### src/rtl/insn_boot_loader.sv
// Framed byte-stream loader: assembles little-endian words into instruction memory,
// verifies an XOR checksum, and releases the core from reset only after a clean load.
module insn_boot_loader #(
  parameter int ADDR_WIDTH = 10
) (
  input  logic                  clk,
  input  logic                  reset,
  input  logic                  rx_valid,
  input  logic [7:0]            rx_data,
  output logic                  rx_ready,
  output logic                  mem_we,
  output logic [ADDR_WIDTH-1:0] mem_addr,
  output logic [31:0]           mem_wdata,
  output logic                  core_reset_n,
  output logic                  done,
  output logic                  error,
  output logic [ADDR_WIDTH:0]   words_loaded
);

  typedef enum logic [2:0] {
    S_CNT_LO = 3'd0,
    S_CNT_HI = 3'd1,
    S_DATA   = 3'd2,
    S_CHECK  = 3'd3,
    S_DONE   = 3'd4,
    S_ERROR  = 3'd5
  } state_t;

  localparam logic [16:0] MAX_WORDS = 17'(1) << ADDR_WIDTH;

  state_t      state;
  state_t      state_next;
  logic [7:0]  cnt_lo;
  logic [15:0] count;
  logic [1:0]  lane;
  logic [23:0] word_buf;
  logic [7:0]  csum;
  logic        accept;
  logic [15:0] rx_count;
  logic        last_word;

  assign rx_ready  = !reset && (state == S_CNT_LO || state == S_CNT_HI ||
                                state == S_DATA   || state == S_CHECK);
  assign accept    = rx_valid && rx_ready;
  assign rx_count  = {rx_data, cnt_lo};
  // words_loaded doubles as the index of the word currently being assembled
  assign last_word = (17'(words_loaded) + 17'd1) == {1'b0, count};

  // State register
  always_ff @(posedge clk) begin
    if (reset) begin
      state <= S_CNT_LO;
    end else begin
      state <= state_next;
    end
  end

  // Next-state decode
  always_comb begin
    state_next = state;
    case (state)
      S_CNT_LO: begin
        if (accept) state_next = S_CNT_HI;
        else        state_next = state;
      end
      S_CNT_HI: begin
        if (!accept)                         state_next = state;
        else if ({1'b0, rx_count} > MAX_WORDS) state_next = S_ERROR;
        else if (rx_count == 16'd0)          state_next = S_CHECK;
        else                                 state_next = S_DATA;
      end
      S_DATA: begin
        if (accept && lane == 2'd3 && last_word) state_next = S_CHECK;
        else                                     state_next = state;
      end
      S_CHECK: begin
        if (!accept)              state_next = state;
        else if (rx_data == csum) state_next = S_DONE;
        else                      state_next = S_ERROR;
      end
      S_DONE:  state_next = S_DONE;
      S_ERROR: state_next = S_ERROR;
      default: state_next = S_CNT_LO;
    endcase
  end

  // Datapath: count capture, word assembly, checksum and registered status outputs
  always_ff @(posedge clk) begin
    if (reset) begin
      cnt_lo       <= 8'd0;
      count        <= 16'd0;
      lane         <= 2'd0;
      word_buf     <= 24'd0;
      csum         <= 8'd0;
      mem_we       <= 1'b0;
      mem_addr     <= '0;
      mem_wdata    <= 32'd0;
      words_loaded <= '0;
      done         <= 1'b0;
      error        <= 1'b0;
      core_reset_n <= 1'b0;
    end else begin
      mem_we       <= 1'b0;
      done         <= (state_next == S_DONE);
      error        <= (state_next == S_ERROR);
      core_reset_n <= (state_next == S_DONE);
      case (state)
        S_CNT_LO: begin
          csum <= 8'd0;
          lane <= 2'd0;
          if (accept) cnt_lo <= rx_data;
        end
        S_CNT_HI: begin
          if (accept) count <= rx_count;
        end
        S_DATA: begin
          if (accept) begin
            csum <= csum ^ rx_data;
            if (lane == 2'd3) begin
              mem_we       <= 1'b1;
              mem_addr     <= words_loaded[ADDR_WIDTH-1:0];
              mem_wdata    <= {rx_data, word_buf};
              words_loaded <= words_loaded + 1'b1;
              lane         <= 2'd0;
            end else begin
              // shift in from the top so b0 ends up in the low byte after three lanes
              word_buf <= {rx_data, word_buf[23:8]};
              lane     <= lane + 2'd1;
            end
          end
        end
        default: begin
        end
      endcase
    end
  end

endmodule

### config.mk
export PLATFORM = asap7
export DESIGN_NAME = insn_boot_loader
export DESIGN_NICKNAME = d
export VERILOG_FILES = /design/src/rtl/insn_boot_loader.sv
export SDC_FILE = /design/constraint.sdc
export NUM_CORES = 1
export LEC_CHECK = 0
export ABC_AREA = 1
export BUFFER_PORTS_ARGS = -buffer_cell BUFx2_ASAP7_75t_R
export CAP_MARGIN = 25
export CORE_ASPECT_RATIO = 1.75
export CORE_MARGIN = 1.5
export CORE_UTILIZATION = 55
export CORNER = TC
export CTS_CLUSTER_SIZE = 24
export DETAILED_ROUTE_END_ITERATION = 16
export GPL_TIMING_DRIVEN = 0
export HOLD_SLACK_MARGIN = 2.0
export PLACE_DENSITY = 0.77
export SLEW_MARGIN = 20
export SYNTH_ARGS = -nofsm -noshare
export SYNTH_HDL_FRONTEND = slang
export SYNTH_SLANG_ARGS = --single-unit
### constraint.sdc
# times in ps, capacitances in fF
create_clock -name clk -period 305 [get_ports clk]
set_input_delay 76.25 -clock clk [delete_from_list [all_inputs] [get_ports clk]]
set_output_delay 76.25 -clock clk [all_outputs]
set_load 10 [all_outputs]
### asap7_excerpts/config.mk
# Some lines of asap7/config.mk
# The design's config.mk overrides what is set with ?=.
export DONT_USE_CELLS          = *x1p*_ASAP7* *xp*_ASAP7*
export DONT_USE_CELLS          += SDF* ICG*
export IO_PLACER_H             ?= M4
export IO_PLACER_V             ?= M5
export MIN_ROUTING_LAYER       ?= M2
export MIN_CLK_ROUTING_LAYER   ?= M4
export MAX_ROUTING_LAYER       ?= M7
### asap7_excerpts/tech.lef
# Some lines of asap7/lef/asap7_tech_1x_201209.lef
LAYER M1
  TYPE ROUTING ;
  DIRECTION VERTICAL ;
  PITCH 0.036 ;
  WIDTH 0.018 ;
END M1
LAYER M2
  TYPE ROUTING ;
  DIRECTION HORIZONTAL ;
  WIDTH 0.018 ;
  PITCH 0.045 0.036 ;
END M2
LAYER M3
  TYPE ROUTING ;
  DIRECTION VERTICAL ;
  PITCH 0.036 ;
  WIDTH 0.018 ;
END M3
LAYER M4
  TYPE ROUTING ;
  DIRECTION HORIZONTAL ;
  PITCH 0.048 ;
  WIDTH 0.024 ;
END M4
LAYER M5
  TYPE ROUTING ;
  DIRECTION VERTICAL ;
  PITCH 0.048 ;
  WIDTH 0.024 ;
END M5
LAYER M6
  TYPE ROUTING ;
  DIRECTION HORIZONTAL ;
  PITCH 0.064 ;
  WIDTH 0.032 ;
END M6
LAYER M7
  TYPE ROUTING ;
  DIRECTION VERTICAL ;
  PITCH 0.064 ;
  WIDTH 0.032 ;
  TYPE ROUTING ;
  DIRECTION VERTICAL ;
END M7
# Some lines of asap7/lef/asap7sc7p5t_28_R_1x_220121a.lef
SITE asap7sc7p5t
  CLASS CORE ;
  SIZE 0.054 BY 0.270 ;
END asap7sc7p5t
### asap7_excerpts/setRC.tcl
# Some lines of asap7/setRC.tcl
# Resistance in kohm and capacitance in fF, per um of wire. Final timing uses extracted values instead.
set_layer_rc -layer M2 -resistance 4.62311E-02 -capacitance 1.84542E-01
set_layer_rc -layer M3 -resistance 3.63251E-02 -capacitance 1.53955E-01
set_layer_rc -layer M4 -resistance 2.03083E-02 -capacitance 1.89434E-01
set_layer_rc -layer M5 -resistance 1.93005E-02 -capacitance 1.71593E-01
set_layer_rc -layer M6 -resistance 1.18619E-02 -capacitance 1.76146E-01
set_layer_rc -layer M7 -resistance 1.25311E-02 -capacitance 1.47030E-01
set_wire_rc -signal -resistance 3.23151E-02 -capacitance 1.73323E-01
set_wire_rc -clock -resistance 5.13971E-02 -capacitance 1.44549E-01
### asap7_excerpts/cells.lib
/* An excerpt, not the whole library; the values are those that the flow read. Cells: for some kinds
   of gate, the type with the most total area after synthesis of the first run. Some cells of the
   worst setup path after layout of the first run are included. Delay tables are given for some arcs
   of that path, cut to the rows and columns near its slews and loads. The other tables are samples,
   cut to their first index points. Units and nominal conditions, the same in each file, are given
   once. Other cells, attributes and tables are omitted. */
/* asap7/lib/NLDM/asap7sc7p5t_INVBUF_RVT_TT_nldm_220122.lib.gz */
library (asap7sc7p5t_INVBUF_RVT_TT_nldm_211120) {
  delay_model : table_lookup;
  capacitive_load_unit (1,ff);
  leakage_power_unit : "1pW";
  time_unit : "1ps";
  voltage_unit : "1V";
  input_threshold_pct_fall : 50;
  input_threshold_pct_rise : 50;
  nom_temperature : 25;
  nom_voltage : 0.7;
  output_threshold_pct_fall : 50;
  output_threshold_pct_rise : 50;
  slew_lower_threshold_pct_fall : 10;
  slew_lower_threshold_pct_rise : 10;
  slew_upper_threshold_pct_fall : 90;
  slew_upper_threshold_pct_rise : 90;
  operating_conditions (PVT_0P7V_25C) {
    process : 1;
    temperature : 25;
    voltage : 0.7;
  }
  lu_table_template (delay_template_7x7_x1) {
    variable_1 : input_net_transition;
    variable_2 : total_output_net_capacitance;
  }
  cell (BUFx3_ASAP7_75t_R) {
    area : 0.08748;
    pin (Y) {
      direction : output;
      function : "A";
      max_capacitance : 92.16;
      timing () {
        related_pin : "A";
        timing_sense : positive_unate;
        timing_type : combinational;
        cell_rise (delay_template_7x7_x1) {
          index_1 ("40, 80");
          index_2 ("5.76, 11.52, 23.04");
          values ( \
            "32.3295, 40.228, 55.5787", \
            "39.5581, 47.4627, 62.842" \
          );
        }
      }
    }
    pin (A) {
      direction : input;
      capacitance : 0.62959;
    }
  }
  cell (INVx1_ASAP7_75t_R) {
    area : 0.04374;
    leakage_power () {
      value : 51.1588;
    }
    pin (Y) {
      direction : output;
      function : "!A";
      max_capacitance : 46.08;
      timing () {
        related_pin : "A";
        timing_sense : negative_unate;
        timing_type : combinational;
        cell_rise (delay_template_7x7_x1) {
          index_1 ("40, 80");
          index_2 ("2.88, 5.76");
          values ( \
            "28.2361, 39.9619", \
            "38.7407, 54.3196" \
          );
        }
      }
    }
    pin (A) {
      direction : input;
      capacitance : 0.619928;
    }
  }
}
/* asap7/lib/NLDM/asap7sc7p5t_OA_RVT_TT_nldm_211120.lib.gz */
library (asap7sc7p5t_OA_RVT_TT_nldm_211120) {
  power_lut_template (power_template_7x7_x1) {
    variable_1 : input_transition_time;
    variable_2 : total_output_net_capacitance;
  }
  cell (OA21x2_ASAP7_75t_R) {
    area : 0.10206;
    leakage_power () {
      value : 177.822;
    }
    pin (Y) {
      direction : output;
      function : "(A1 * B) + (A2 * B)";
      max_capacitance : 92.16;
      internal_power () {
        related_pin : "B";
        when : "(!A1 * A2)";
        rise_power (power_template_7x7_x1) {
          index_1 ("5, 10, 20");
          index_2 ("1.44, 2.88");
          values ( \
            "0.171632, 0.179926", \
            "0.167973, 0.176017", \
            "0.163838, 0.167562" \
          );
        }
      }
    }
    pin (A1) {
      direction : input;
      capacitance : 0.554684;
    }
    pin (A2) {
      direction : input;
      capacitance : 0.584891;
    }
    pin (B) {
      direction : input;
      capacitance : 0.572654;
    }
  }
}
/* asap7/lib/NLDM/asap7sc7p5t_SEQ_RVT_TT_nldm_220123.lib */
library (asap7sc7p5t_SEQ_RVT_TT_nldm_220123) {
  lu_table_template (delay_template_7x7) {
    variable_1 : input_net_transition;
    variable_2 : total_output_net_capacitance;
  }
  power_lut_template (passive_power_template_7x1) {
    variable_1 : input_transition_time;
  }
  cell (DFFHQNx1_ASAP7_75t_R) {
    area : 0.2916;
    leakage_power () {
      value : 229.737;
    }
    pin (QN) {
      direction : output;
      function : "IQN";
      max_capacitance : 46.08;
      timing () {
        related_pin : "CLK";
        timing_sense : non_unate;
        timing_type : rising_edge;
        cell_fall (delay_template_7x7) {
          index_1 ("10, 20, 40");
          index_2 ("2.88, 5.76, 11.52");
          values ( \
            "60.6831, 73.1098, 93.7363", \
            "63.9543, 76.3841, 97.0178", \
            "69.5821, 82.014, 102.663" \
          );
        }
      }
    }
    pin (CLK) {
      direction : input;
      capacitance : 0.474736;
      internal_power () {
        when : "(!D * !QN)";
        fall_power (passive_power_template_7x1) {
          index_1 ("5, 10");
          values ( \
            "0.573837, 0.570405" \
          );
        }
      }
    }
    pin (D) {
      direction : input;
      capacitance : 0.558822;
    }
    ff (IQN,IQNN) {
      clocked_on : "CLK";
      next_state : "!D";
    }
  }
}
/* asap7/lib/NLDM/asap7sc7p5t_SIMPLE_RVT_TT_nldm_211120.lib.gz */
library (asap7sc7p5t_SIMPLE_RVT_TT_nldm_211120) {
  cell (NAND2x1_ASAP7_75t_R) {
    area : 0.08748;
    leakage_power () {
      value : 91.2355;
    }
    pin (Y) {
      direction : output;
      function : "(!A) + (!B)";
      max_capacitance : 46.08;
    }
    pin (A) {
      direction : input;
      capacitance : 0.990183;
    }
    pin (B) {
      direction : input;
      capacitance : 0.990331;
    }
  }
}
Word-level counts from Yosys, hierarchy flattened:

Index checks and enable logic that the tools add are counted.

* register bits: 117

* $add $sub $neg: 3
* order comparisons: 1
* equal/unequal tests: 11
* mux-type cells: 14
* bitwise gates (word level): 4
* reduce and logical (&&, ||, !) cells: 17

Operators by type and width (count)
* 3-bit one-hot mux with 6 select lines: 1
* 12-bit by 16-bit == test with 1-bit output: 1
* 16-bit by 11-bit > comparator with 1-bit output, second input constant: 1
* 16-bit zero test: 1
* 8-bit one-hot mux with 2 select lines: 1
* 3-bit 2-to-1 mux: 5
* 11-bit by 1-bit adder with 12-bit output, second input constant: 1
* 3-bit == test, second input constant: 4
* 11-bit by 1-bit adder with 11-bit output, second input constant: 1
* 8-bit == test: 1
* 8-bit 2-to-1 mux: 1
* 8-bit XOR: 1
* 3-bit by 2-bit == test with 1-bit output, second input constant: 2
* 2-bit AND reduction: 3
* 3-bit AND reduction: 2
* 1-bit logical AND: 4
* 2-bit 2-to-1 mux: 2
* 2-bit one-hot mux with 2 select lines: 1
* 3-bit by 1-bit == test with 1-bit output, second input constant: 1
* 3-bit zero test: 1
* 1-bit logical OR: 3
* 1-bit 2-to-1 mux: 3
* 1-bit NOT: 3
* 3-bit OR reduction: 1
* other kinds (5): 5

Depth between registers and ports, before layout:

Gate-level depths: netlist of the first run.

* depth in word-level cells: 11
* depth in mapped cells: 12
* depth with buffers taken out: 11

Worst setup path after synthesis of the first run:

OpenSTA, ideal clock, no wires.

* kind: flip-flop to flip-flop
* start point: reg state[2]
* end point: reg count[10]
* library setup time: 18.5 ps
* arrival: 309.1 ps
* required time: 286.5 ps
* setup slack: -22.6 ps
* cell stages (with the launch flop): 8
* buffers on the path: 1
* clock period less this slack: 327.6 ps
* cell sequence: DFFHQNx1 > INVx1 > NOR2x1 > NAND2x1 > NOR2x1 > INVx2 > BUFx2 > OA21x2

* longest elaborated chain between the ends: 7

RTL lines
* from (decl): RTL line 31 `state_t state;`
* from (signal assigned): RTL line 54 `state <= state_next;`
* 3-bit by 1-bit == test with 1-bit output or 3-bit zero test (tied branches): RTL line 42 `assign rx_ready = !reset && (state == S_CNT_LO || state == S_CNT_HI ||`
* 1-bit logical OR (2 in series): RTL line 42
* 1-bit logical OR *: RTL line 43 `state == S_DATA || state == S_CHECK);`
* 1-bit logical AND *: RTL line 42
* net rx_ready: RTL line 10 `output logic rx_ready,`
* 1-bit logical AND *: RTL line 44 `assign accept = rx_valid && rx_ready;`
* 2-bit AND reduction (no source line) *
* to (signal assigned): RTL line 114 `if (accept) count <= rx_count;`
* to (decl): RTL line 34 `logic [15:0] count;`

The timed path passes the listed nets; every way through them passes the cells marked *.
A chain may end at the register's enable or synchronous reset.

Worst setup path after layout of the first run:

* start point: reg words_loaded[2]
* end point: out words_loaded[2]

RTL lines
* from (decl): RTL line 17 `output logic [ADDR_WIDTH:0] words_loaded`
* from (signal assigned): RTL line 123 `words_loaded <= words_loaded + 1'b1;`

No word-level cell between the ends.

Cells and area after synthesis of the first run, for the excerpt's cell types:

Instances and area
* DFFHQNx1: count 117, total area 34.117 µm²
* OA21x2: count 114, total area 11.635 µm²
* NAND2x1: count 64, total area 5.599 µm²
* INVx1: count 127, total area 5.555 µm²
* BUFx3: count 3, total area 0.262 µm²
* types not in the excerpt (27): count 230, total area 25.340 µm²
* all cells: count 655, total area 82.508 µm²

Cell delays on the worst setup path of the routed design of the first run:

Loads are pin plus wire capacitance. Wire resistance can move a delay away from a plain table lookup.

* kind: flip-flop to output port
* clock arrival at the launching flip-flop: 82.1 ps

Arc by arc
* DFFHQNx1: pins CLK to QN, edges rise to fall, input wire delay 0.0 ps, slew at the input 14.4 ps, load capacitance 3.97 fF, arc delay 66.5 ps
* INVx1: pins A to Y, edges fall to rise, input wire delay 0.5 ps, slew at the input 43.8 ps, load capacitance 4.75 fF, arc delay 36.9 ps
* BUFx3: pins A to Y, edges rise to rise, input wire delay 0.4 ps, slew at the input 51.0 ps, load capacitance 10.34 fF, arc delay 39.9 ps

* arrival: 227.6 ps
* required time: 228.7 ps
* setup slack: 1.2 ps

==> impl_metrics.yaml, run 1 <==
timing:
  finalCriticalPeriod_ps: 304
  finalHoldViolations: 0
  worst-slew-pin-transition_ps: 60.5
  setup_viol: 0
  rsz0062_at_grt: "yes"
  fin_skew_ps: 5.69
  fmax_ghz: 3.29
  drv_slew: 0
  max_slew_margin: 0.811
  min_period_over_period: 0.996
  setup_slack_ps: 1.19
  timing.hold.ws_ps: 21.2
global_routing:
  gr-total-overflow: 0
  grt_pass1_vias: 5589
  grt_pass1_wl_um: 2710
  grt_start_max_net_pins: 17
  grt_usage: 0.0897
yosys:
  ys_seq_area_frac: 0.414
  synth_most_common_cell: "INVx1"
  ys_types: 32
  netlist.area_leader.share: 0.414
  ys_warn_count: 1
  syn_inst: 655
  async_reset_ff_frac: 0
  ys.flop_type: "DFFHQNx1"
  avgSynthCellArea_sq_um: 0.126
  synthSimpleGateAreaFrac: 0.167
  syn_nets: 666
  synth_top_cells_by_area: "DFFHQNx1, OA21x2, NAND2x1"
  synth_common_cells: "INVx1, DFFHQNx1, OA21x2"
  synth_comb_area_leader: "compound AO/OA/AOI/OAI gates"
  synth_area_sq_um: 82.5
  synth_fa_ha_area_frac: 0
  synth-compound-area-share: 0.281
  ys_ff_latch: 117
  synth.largest_area_cell: "DFFHQNx1"
  synth_xor_area_frac: 0.0313
detailed_routing:
  drtAntennaViolNets: 0
  drt-pass1-iter-count: 4
  via_count: 5776
  initialDrtViolationCount: 95
  post_drt_via_cell_ratio: 6.48
  drt_wl_total_um: 1740
  drc: 0
  wire_per_inst_um: 1.95
power_and_ir_drop:
  power_switching_w: 0.000243
  swShare: 0.218
  power_w: 0.00111
  peakVddDrop_v: 0.00447
  powerDensity_nw_per_um2: 11200
  intPower_w: 0.000871
  p_leak_nw: 107
  clkPwrFrac: 0.529
  p_comb_frac: 0.051
  seqPwrFrac: 0.420
place:
  dp_hpwl_um: 1310
  port_buffers: 68
  gp_congestion: 0.545
  place_ws_ps: -68.1
floorplanning:
  die_w_um: 12.3
  rows: 59
  coreArea_sq_um: 147
  die_h_um: 19.2
  io_pins: 69
  initial_core_util: 0.561
  dieArea_sq_um: 235
clock_tree:
  cts_buffers: 17
  clkSinkCount: 117
  clkLatencyLatePin_ps: 83
  clockRootBuffer: "BUFx4"
  clk_pin_slew_ps: 15
  cts_max_level: 4
  tritoncts: "done"
  clk_path_buf_depth: 2
worst_setup_path:
  cp.required_ps: 229
  critical_path_buf_inv_count: 2
  cp_slowest_cell: "DFFHQNx1"
  path_class: "reg2out"
  cp-end-kind: "output port"
  arrival_ps: 228
  slowest_delay_ps: 67
  cp_top_family: "buffers and inverters"
  critPathLaunchType: "flop"
  crit_chain: "INVx1 > BUFx3"
  cp_max_fo: 5
layout:
  num-fill-cells: 780
  final_core_util: 0.674
  drive_above_1_share: 0.457
  multi_input_area_sq_um: 39.8
  ff_latch_area_sq_um: 34.1
  antenna_cells: 0
  areaGrowthSynthToFinish_pct: 20.3
  layout.nets: 772
hold_path:
  hold_class: "in2reg"
status:
  status: "completed"
run:
  drv_cap: 0
kinds of logic (layout without fill, tap and decap cells):
logic type	after synthesis	count (layout)
buffers and inverters	168	287
AND/OR/NAND/NOR	139	139
flip-flops	117	117
XOR/XNOR	16	16
AO/OA/AOI/OAI	215	215
timing repair:
| action | CTS | global route |
|---|---|---|
| setup buffers | 10 | 9 |
| hold buffers | 0 | 0 |
| pin swaps | 4 | 10 |
| setup endpoints to repair | 81 | 15 |
| gates resized for setup | 5 | 6 |
flip-flops by register name, summed over array words and instances, names as in the netlist:
| signal | cells |
|---|---|
| error | 1 |
| done | 1 |
| mem_addr | 10 |
| mem_wdata | 32 |
| count | 16 |
| csum | 8 |
| word_buf | 24 |
| mem_we | 1 |
| lane | 2 |
| state | 3 |
| words_loaded | 11 |
| cnt_lo | 8 |
cell type report:
cell class	instances	share of cell area
Clock buffer	26	0.0555
Sequential cell	117	0.344
Tap cell	118	0.0347
Inverter	133	0.0610
Buffer	35	0.0288
Timing Repair Buffer	87	0.0697
Clock inverter	6	0.00544
Multi-Input combinational cell	370	0.401
routing by layer:
layer  track usage  wire, um
M5          0.0319        79
M3           0.214       996
M2           0.160       552
M4          0.0245       108
M6               0         0
M7               0         0
metrics by stage:
step	cells	setup TNS (ps)	area (sq um)
floorplan	655	0	82.6
global placement	841	-3772	91.0
detailed placement	841	-3831	91.0
CTS	883	0	98.2
global route	892	-30.9	99.2
finish	892	0	99.2
power by group through the flow:
stage / Clock, W / Combinational, W / Sequential [W]
after floorplan: 0 / 0.0000445 / 0.000481
after global placement: 0 / 0.0000554 / 0.000482
after detailed placement: 0 / 0.0000561 / 0.000482
after CTS: 0.000590 / 0.0000568 / 0.000468
after global routing: 0.000603 / 0.0000598 / 0.000468
final: 0.000589 / 0.0000572 / 0.000468
cell usage in the layout (no fill, tap or decap), types with 7 or more instances in the layout:
cell type / synthesis / final
AND2x2: 10 / 10
BUFx10: 0 / 18
INVx1: 127 / 124
BUFx2: 29 / 93
AO21x1: 14 / 14
OA211x2: 36 / 36
OAI21x1: 17 / 17
AND3x1: 9 / 9
NAND2x2: 7 / 7
OA21x2: 114 / 114
NOR2x1: 28 / 26
BUFx3: 3 / 22
INVx2: 4 / 7
DFFHQNx1: 117 / 117
XOR2x2: 10 / 10
NAND2x1: 64 / 64
NOR2x2: 5 / 7
AOI21x1: 25 / 25
worst paths after layout:
kind / startpoint / endpoint / slack [ps] / depth (start not counted)
max: words_loaded[2] / words_loaded[2] / 1 / 2
min: rx_data[0] / mem_wdata[24] / 21 / 2
max reg2reg: words_loaded[5] / done / 3 / 9
min reg2reg: count[12] / count[12] / 54 / 1
No activity file was read; power rests on OpenSTA's default activity.
==> run 2, diff against run 1 <==
SETUP_SLACK_MARGIN = 40.0   (was not set)
==> run 2 against run 1 <==
Against the previous run: cell count rose by 4.6%; sequential share of layout area fell by 3.1 points; routed wire length up 11%; utilization rose by 6.7 points; non-clock buffer count is 40 higher; combinational power rose by 4.5%; clock power is 2% higher; global-route usage rose by 0.59 points; clock-buffer cell count stayed put; sequential power about the same; clock skew grew 0.97 ps.
==> impl_metrics.yaml, run 2 (synthesis results as in run 1) <==
detailed_routing:
  drt-pass1-iter-count: 5
  wl_m4_um: 110
  wl_m3_um: 1150
  wire_per_inst_um: 2.07
  wl_m2_um: 614
  initialDrtViolationCount: 97
  via_count: 6063
  drc: 0
  top_layer: "M7"
  post_drt_via_cell_ratio: 6.50
  drt_wl_total_um: 1930
  drtAntennaViolNets: 0
hold_path:
  hold_class: "in2reg"
worst_setup_path:
  r2r_slack_ps: 11
  cp_max_fo: 5
  crit_chain: "BUFx6f > NOR2x2 > NAND2x2 > NOR2x2 > NAND2x1 > NAND2x1 > XOR2x1 > NOR2x1 > NAND2x1 > OAI21x1 > NOR2x1"
  critPathLaunchType: "flop"
  slowest_delay_ps: 54
  cp.required_ps: 375
  cp_top_family: "simple AND/OR/NAND/NOR gates"
  path_class: "reg2reg"
  critical_path_buf_inv_count: 1
  arrival_ps: 365
  cp-end-kind: "flop"
  path_common_cell: "NAND2x1"
  cp_slowest_cell: "DFFHQNx1"
timing:
  min_period_over_period: 0.965
  max_slew_margin: 0.804
  drv_slew: 0
  tns_ps: 0
  worst-slew-pin-transition_ps: 62.8
  timing.hold.ws_ps: 21.0
  finalCriticalPeriod_ps: 294
  setup_viol: 0
  fin_skew_ps: 6.66
  fmax_ghz: 3.40
  rsz0062_at_grt: "yes"
  finalHoldViolations: 0
  setup_slack_ps: 10.8
layout:
  areaGrowthSynthToFinish_pct: 32.1
  stdcell_area_sq_um: 109
  layout.nets: 813
  antenna_cells: 0
  largest_reg_flops: 32
  top_register: "mem_wdata"
  final_common_cell: "DFFHQNx1"
  top_regs: "mem_wdata (32), word_buf (24), count (16)"
  mostFrequentLayoutCells: "DFFHQNx1, INVx1, OA21x2"
  final_core_util: 0.741
  drive_above_1_share: 0.503
place:
  postPlaceCellArea_sq_um: 91.7
  port_buffers: 68
  place_ws_ps: -44.9
  dp_hpwl_um: 1330
  gp_congestion: 0.536
power_and_ir_drop:
  p_leak_nw: 137
  clkPwrFrac: 0.533
  power_switching_w: 0.000243
  seqPwrFrac: 0.414
  peakVddDrop_v: 0.00462
  swShare: 0.215
  intPower_w: 0.000887
  p_comb_frac: 0.053
  powerDensity_nw_per_um2: 10400
clock_tree:
  clkLatencyLatePin_ps: 85
  clkSinkCount: 117
  cts_buffers: 17
  clk_pin_slew_ps: 14
  clk_path_buf_depth: 2
  clockRootBuffer: "BUFx4"
  postCtsHoldBufs: 0
  cts_max_level: 4
  tritoncts: "done"
global_routing:
  grt_pass1_vias: 5856
  grt_pass1_wl_um: 2850
  gr-total-overflow: 0
  grt_start_max_net_pins: 17
  grt_usage: 0.0955
floorplanning:
  coreArea_sq_um: 147
  dieArea_sq_um: 235
  die_w_um: 12.3
  die_h_um: 19.2
  rows: 59
  initial_core_util: 0.561
  io_pins: 69
run:
  drv_cap: 0
status:
  status: "completed"
==> run 2: changes by cell type in the layout (fill, tap and decap cells not counted), sizes merged <==
cell	before	now
BUF	148	188
INV	139	140
==> run 2: per-layer routing <==
| metal | global-route usage | vias to the layer above |
|---|---|---|
| M7 | 0 | - |
| M4 | 0.0244 | 71 |
| M2 | 0.169 | 3314 |
| M3 | 0.236 | 284 |
| M6 | 0 | 2 |
| M1 | - | 2390 |
| M5 | 0.0261 | 2 |
==> run 2: stage by stage <==
| stage | instances | power, W |
|---|---|---|
| final | 933 | 0.00113 |
| after global routing | 933 | 0.00115 |
| after CTS | 911 | 0.00113 |
| after detailed placement | 841 | 0.000539 |
| after global placement | 841 | 0.000538 |
| after floorplan | 655 | 0.000527 |
==> run 2: power by group through the flow <==
| stage | combinational (W) | sequential [W] | clock (W) |
|---|---|---|---|
| 2_1_floorplan | 0.0000455 | 0.000481 | 0 |
| 3_3_place_gp | 0.0000565 | 0.000482 | 0 |
| 3_5_place_dp | 0.0000574 | 0.000482 | 0 |
| 4_1_cts | 0.0000587 | 0.000468 | 0.000603 |
| 5_1_grt | 0.0000620 | 0.000468 | 0.000617 |
| 6_report | 0.0000598 | 0.000468 | 0.000603 |
==> run 2: worst paths after layout <==
check	from	endpoint	cells after the start
setup / recovery	words_loaded[0]	done	11
setup reg to reg	words_loaded[0]	done	11
hold reg to reg	count[12]	count[12]	1
hold / removal	rx_data[0]	mem_wdata[24]	2
==> run 2: what timing repair did <==
item | CTS | global route
pin swaps | 14 | 14
setup buffers | 37 | 17
gates resized for setup | 88 | 88
setup endpoints to repair | 106 | 140
gates cloned | 1 | 5
endpoints found under the hold margin | 0 | 0
==> run 2: area by class of cell <==
| type | instances | area [sq um] |
|---|---|---|
| buffer | 35 | 4.88 |
| timing repair buffer | 127 | 13.6 |
| timing repair inverter | 1 | 0.117 |
| sequential | 117 | 34.1 |
| fill | 681 | 38.1 |
| clock inverter | 6 | 0.510 |
| tap | 118 | 3.44 |
| multi-input combinational | 370 | 40.2 |
| clock buffer | 26 | 5.69 |
| inverter | 133 | 6.43 |
==> run 2: worst register-to-register path: stages (launching register included) <==
cell      delay (ps)
DFFHQNx1          54
BUFx6f            24
NOR2x2            20
NAND2x2           25
NOR2x2            26
NAND2x1           15
NAND2x1           25
XOR2x1            33
NOR2x1            18
NAND2x1           16
OAI21x1           12
NOR2x1            13
==> run 3, diff against run 2 <==
CORE_UTILIZATION = 40   (was 55)
PLACE_DENSITY = not set   (was 0.77)
==> run 3 against run 2 <==
Against the previous run: cell count rose by 3.5%; critical path depth rose by 1; final area rose by 2.4%; clock power fell by 8.8%; critical path type unchanged; clock skew fell by 0.96 ps; register-to-register slack got worse by 4 ps; power fell by 4.6%; setup slack got worse by 3.9 ps; worst hold slack improved by 0.80 ps; sequential share of layout area fell by 0.74 points; die area rose by 29%.
==> impl_metrics.yaml, run 3 (synthesis results as in run 1) <==
floorplanning:
  die_w_um: 13.9
  die_h_um: 22.0
  io_pins: 69
  rows: 69
  dieArea_sq_um: 305
  initial_core_util: 0.410
  coreArea_sq_um: 201
timing:
  timing.hold.ws_ps: 21.8
  rsz0062_at_grt: "yes"
  drv_slew: 0
  worst-slew-pin-transition_ps: 61.0
  tns_ps: 0
  setup_viol: 0
  finalHoldViolations: 0
  max_slew_margin: 0.809
  min_period_over_period: 0.977
  fmax_ghz: 3.35
  fin_skew_ps: 5.70
  finalCriticalPeriod_ps: 298
detailed_routing:
  initialDrtViolationCount: 100
  drt-pass1-iter-count: 4
  drt_wl_total_um: 1990
  wire_per_inst_um: 2.06
  drc: 0
  drtAntennaViolNets: 0
  post_drt_via_cell_ratio: 6.17
  via_count: 5964
place:
  port_buffers: 68
  dp_hpwl_um: 1410
  gp_congestion: 0.533
  postPlaceCellArea_sq_um: 92.3
  dp.cells: 861
clock_tree:
  clk_pin_slew_ps: 16
  tritoncts: "done"
  clk_path_buf_depth: 2
  clkSinkCount: 117
  cts_buffers: 17
  cts_max_level: 4
  clockRootBuffer: "BUFx4"
  clkLatencyLatePin_ps: 84
global_routing:
  grt_usage: 0.0760
  grt_pass1_wl_um: 2940
  grt_pass1_vias: 5813
  grt_start_max_net_pins: 17
  gr-total-overflow: 0
layout:
  top_register: "mem_wdata"
  antenna_cells: 0
  largest_reg_flops: 32
  stdcell_area_sq_um: 112
  final_core_util: 0.555
  drive_above_1_share: 0.514
  final_common_cell: "DFFHQNx1"
  top_regs: "mem_wdata (32), word_buf (24), count (16)"
  areaGrowthSynthToFinish_pct: 35.3
  layout.nets: 827
  layoutNonFillerInstCount: 966
  mostFrequentLayoutCells: "DFFHQNx1, INVx1, OA21x2"
power_and_ir_drop:
  p_leak_nw: 143
  powerDensity_nw_per_um2: 9670
  peakVddDrop_v: 0.00453
run:
  drv_cap: 0
hold_path:
  hold_class: "in2reg"
worst_setup_path:
  cp.required_ps: 374
  r2r_slack_ps: 7
  path_class: "reg2reg"
  arrival_ps: 367
  cp-end-kind: "flop"
  cp_max_fo: 5
  critPathLaunchType: "flop"
status:
  status: "completed"
## run 3: cell types whose count changed in the layout (fill, tap and decap cells not counted), sizes merged
| cell | before | now |
|---|---|---|
| BUF | 188 | 204 |
| INV | 140 | 137 |
## run 3: per-layer routing
metal  vias up  wire (um)  global-route usage
M6           0          0                   0
M5           0         53              0.0215
M3         221       1180               0.186
M2        3269        662               0.136
M7           -          0                   0
M4          58        101              0.0193
M1        2416          -                   -
## run 3: final timing paths
| kind | startpoint | endpoint | cells past startpoint |
|---|---|---|---|
| worst min-delay path | rx_data[0] | mem_wdata[24] | 2 |
| worst max-delay path | words_loaded[0] | done | 12 |
| worst min register to register | count[12] | count[12] | 1 |
| worst max register to register | words_loaded[0] | done | 12 |
## run 3: repair_timing
item	in CTS	in global routing
pin swaps	18	39
hold buffers	0	0
setup buffers	41	20
gates cloned	1	12
gates resized for setup	89	110
hold endpoints to repair	0	0
endpoints found under the setup margin	108	134
## run 3: worst max-delay path, cell delays in order (launching register included)
cell and delay [ps]:
DFFHQNx1 53, BUFx6f 24, NOR2x2 20, NAND2x2 25, NOR2x2 25, NAND2x2 18, NAND2x2 23, NAND2x1 13
NAND2x1 19, NOR2x1 15, NAND2x1 16, OAI21x1 12, NOR2x1 12
## run 3: power breakdown
part	leakage (nW)	switching [W]	internal [W]
clock	8.07	0.000194	0.000356
sequential	25.7	0.00000402	0.000464
combinational	109	0.0000366	0.0000246
total	143	0.000234	0.000845
## run 3: per-stage QoR
stage / worst slack, ps / power, W
2_1_floorplan: 13.0 / 0.000527
3_3_place_gp: -41.9 / 0.000539
3_5_place_dp: -43.9 / 0.000540
4_1_cts: 12.8 / 0.00108
5_1_grt: -0.455 / 0.00110
6_report: 6.92 / 0.00108
## run 3: cell type report
class	count	area (sq um)
Clock inverter	3	0.248
Timing Repair inverter	1	0.0875
Multi-Input combinational cell	370	40.4
Tap cell	138	4.02
Fill cell	1050	89.6
Timing Repair Buffer	141	15.4
Inverter	133	6.49
Clock buffer	28	5.32
Sequential cell	117	34.1
Buffer	35	5.48
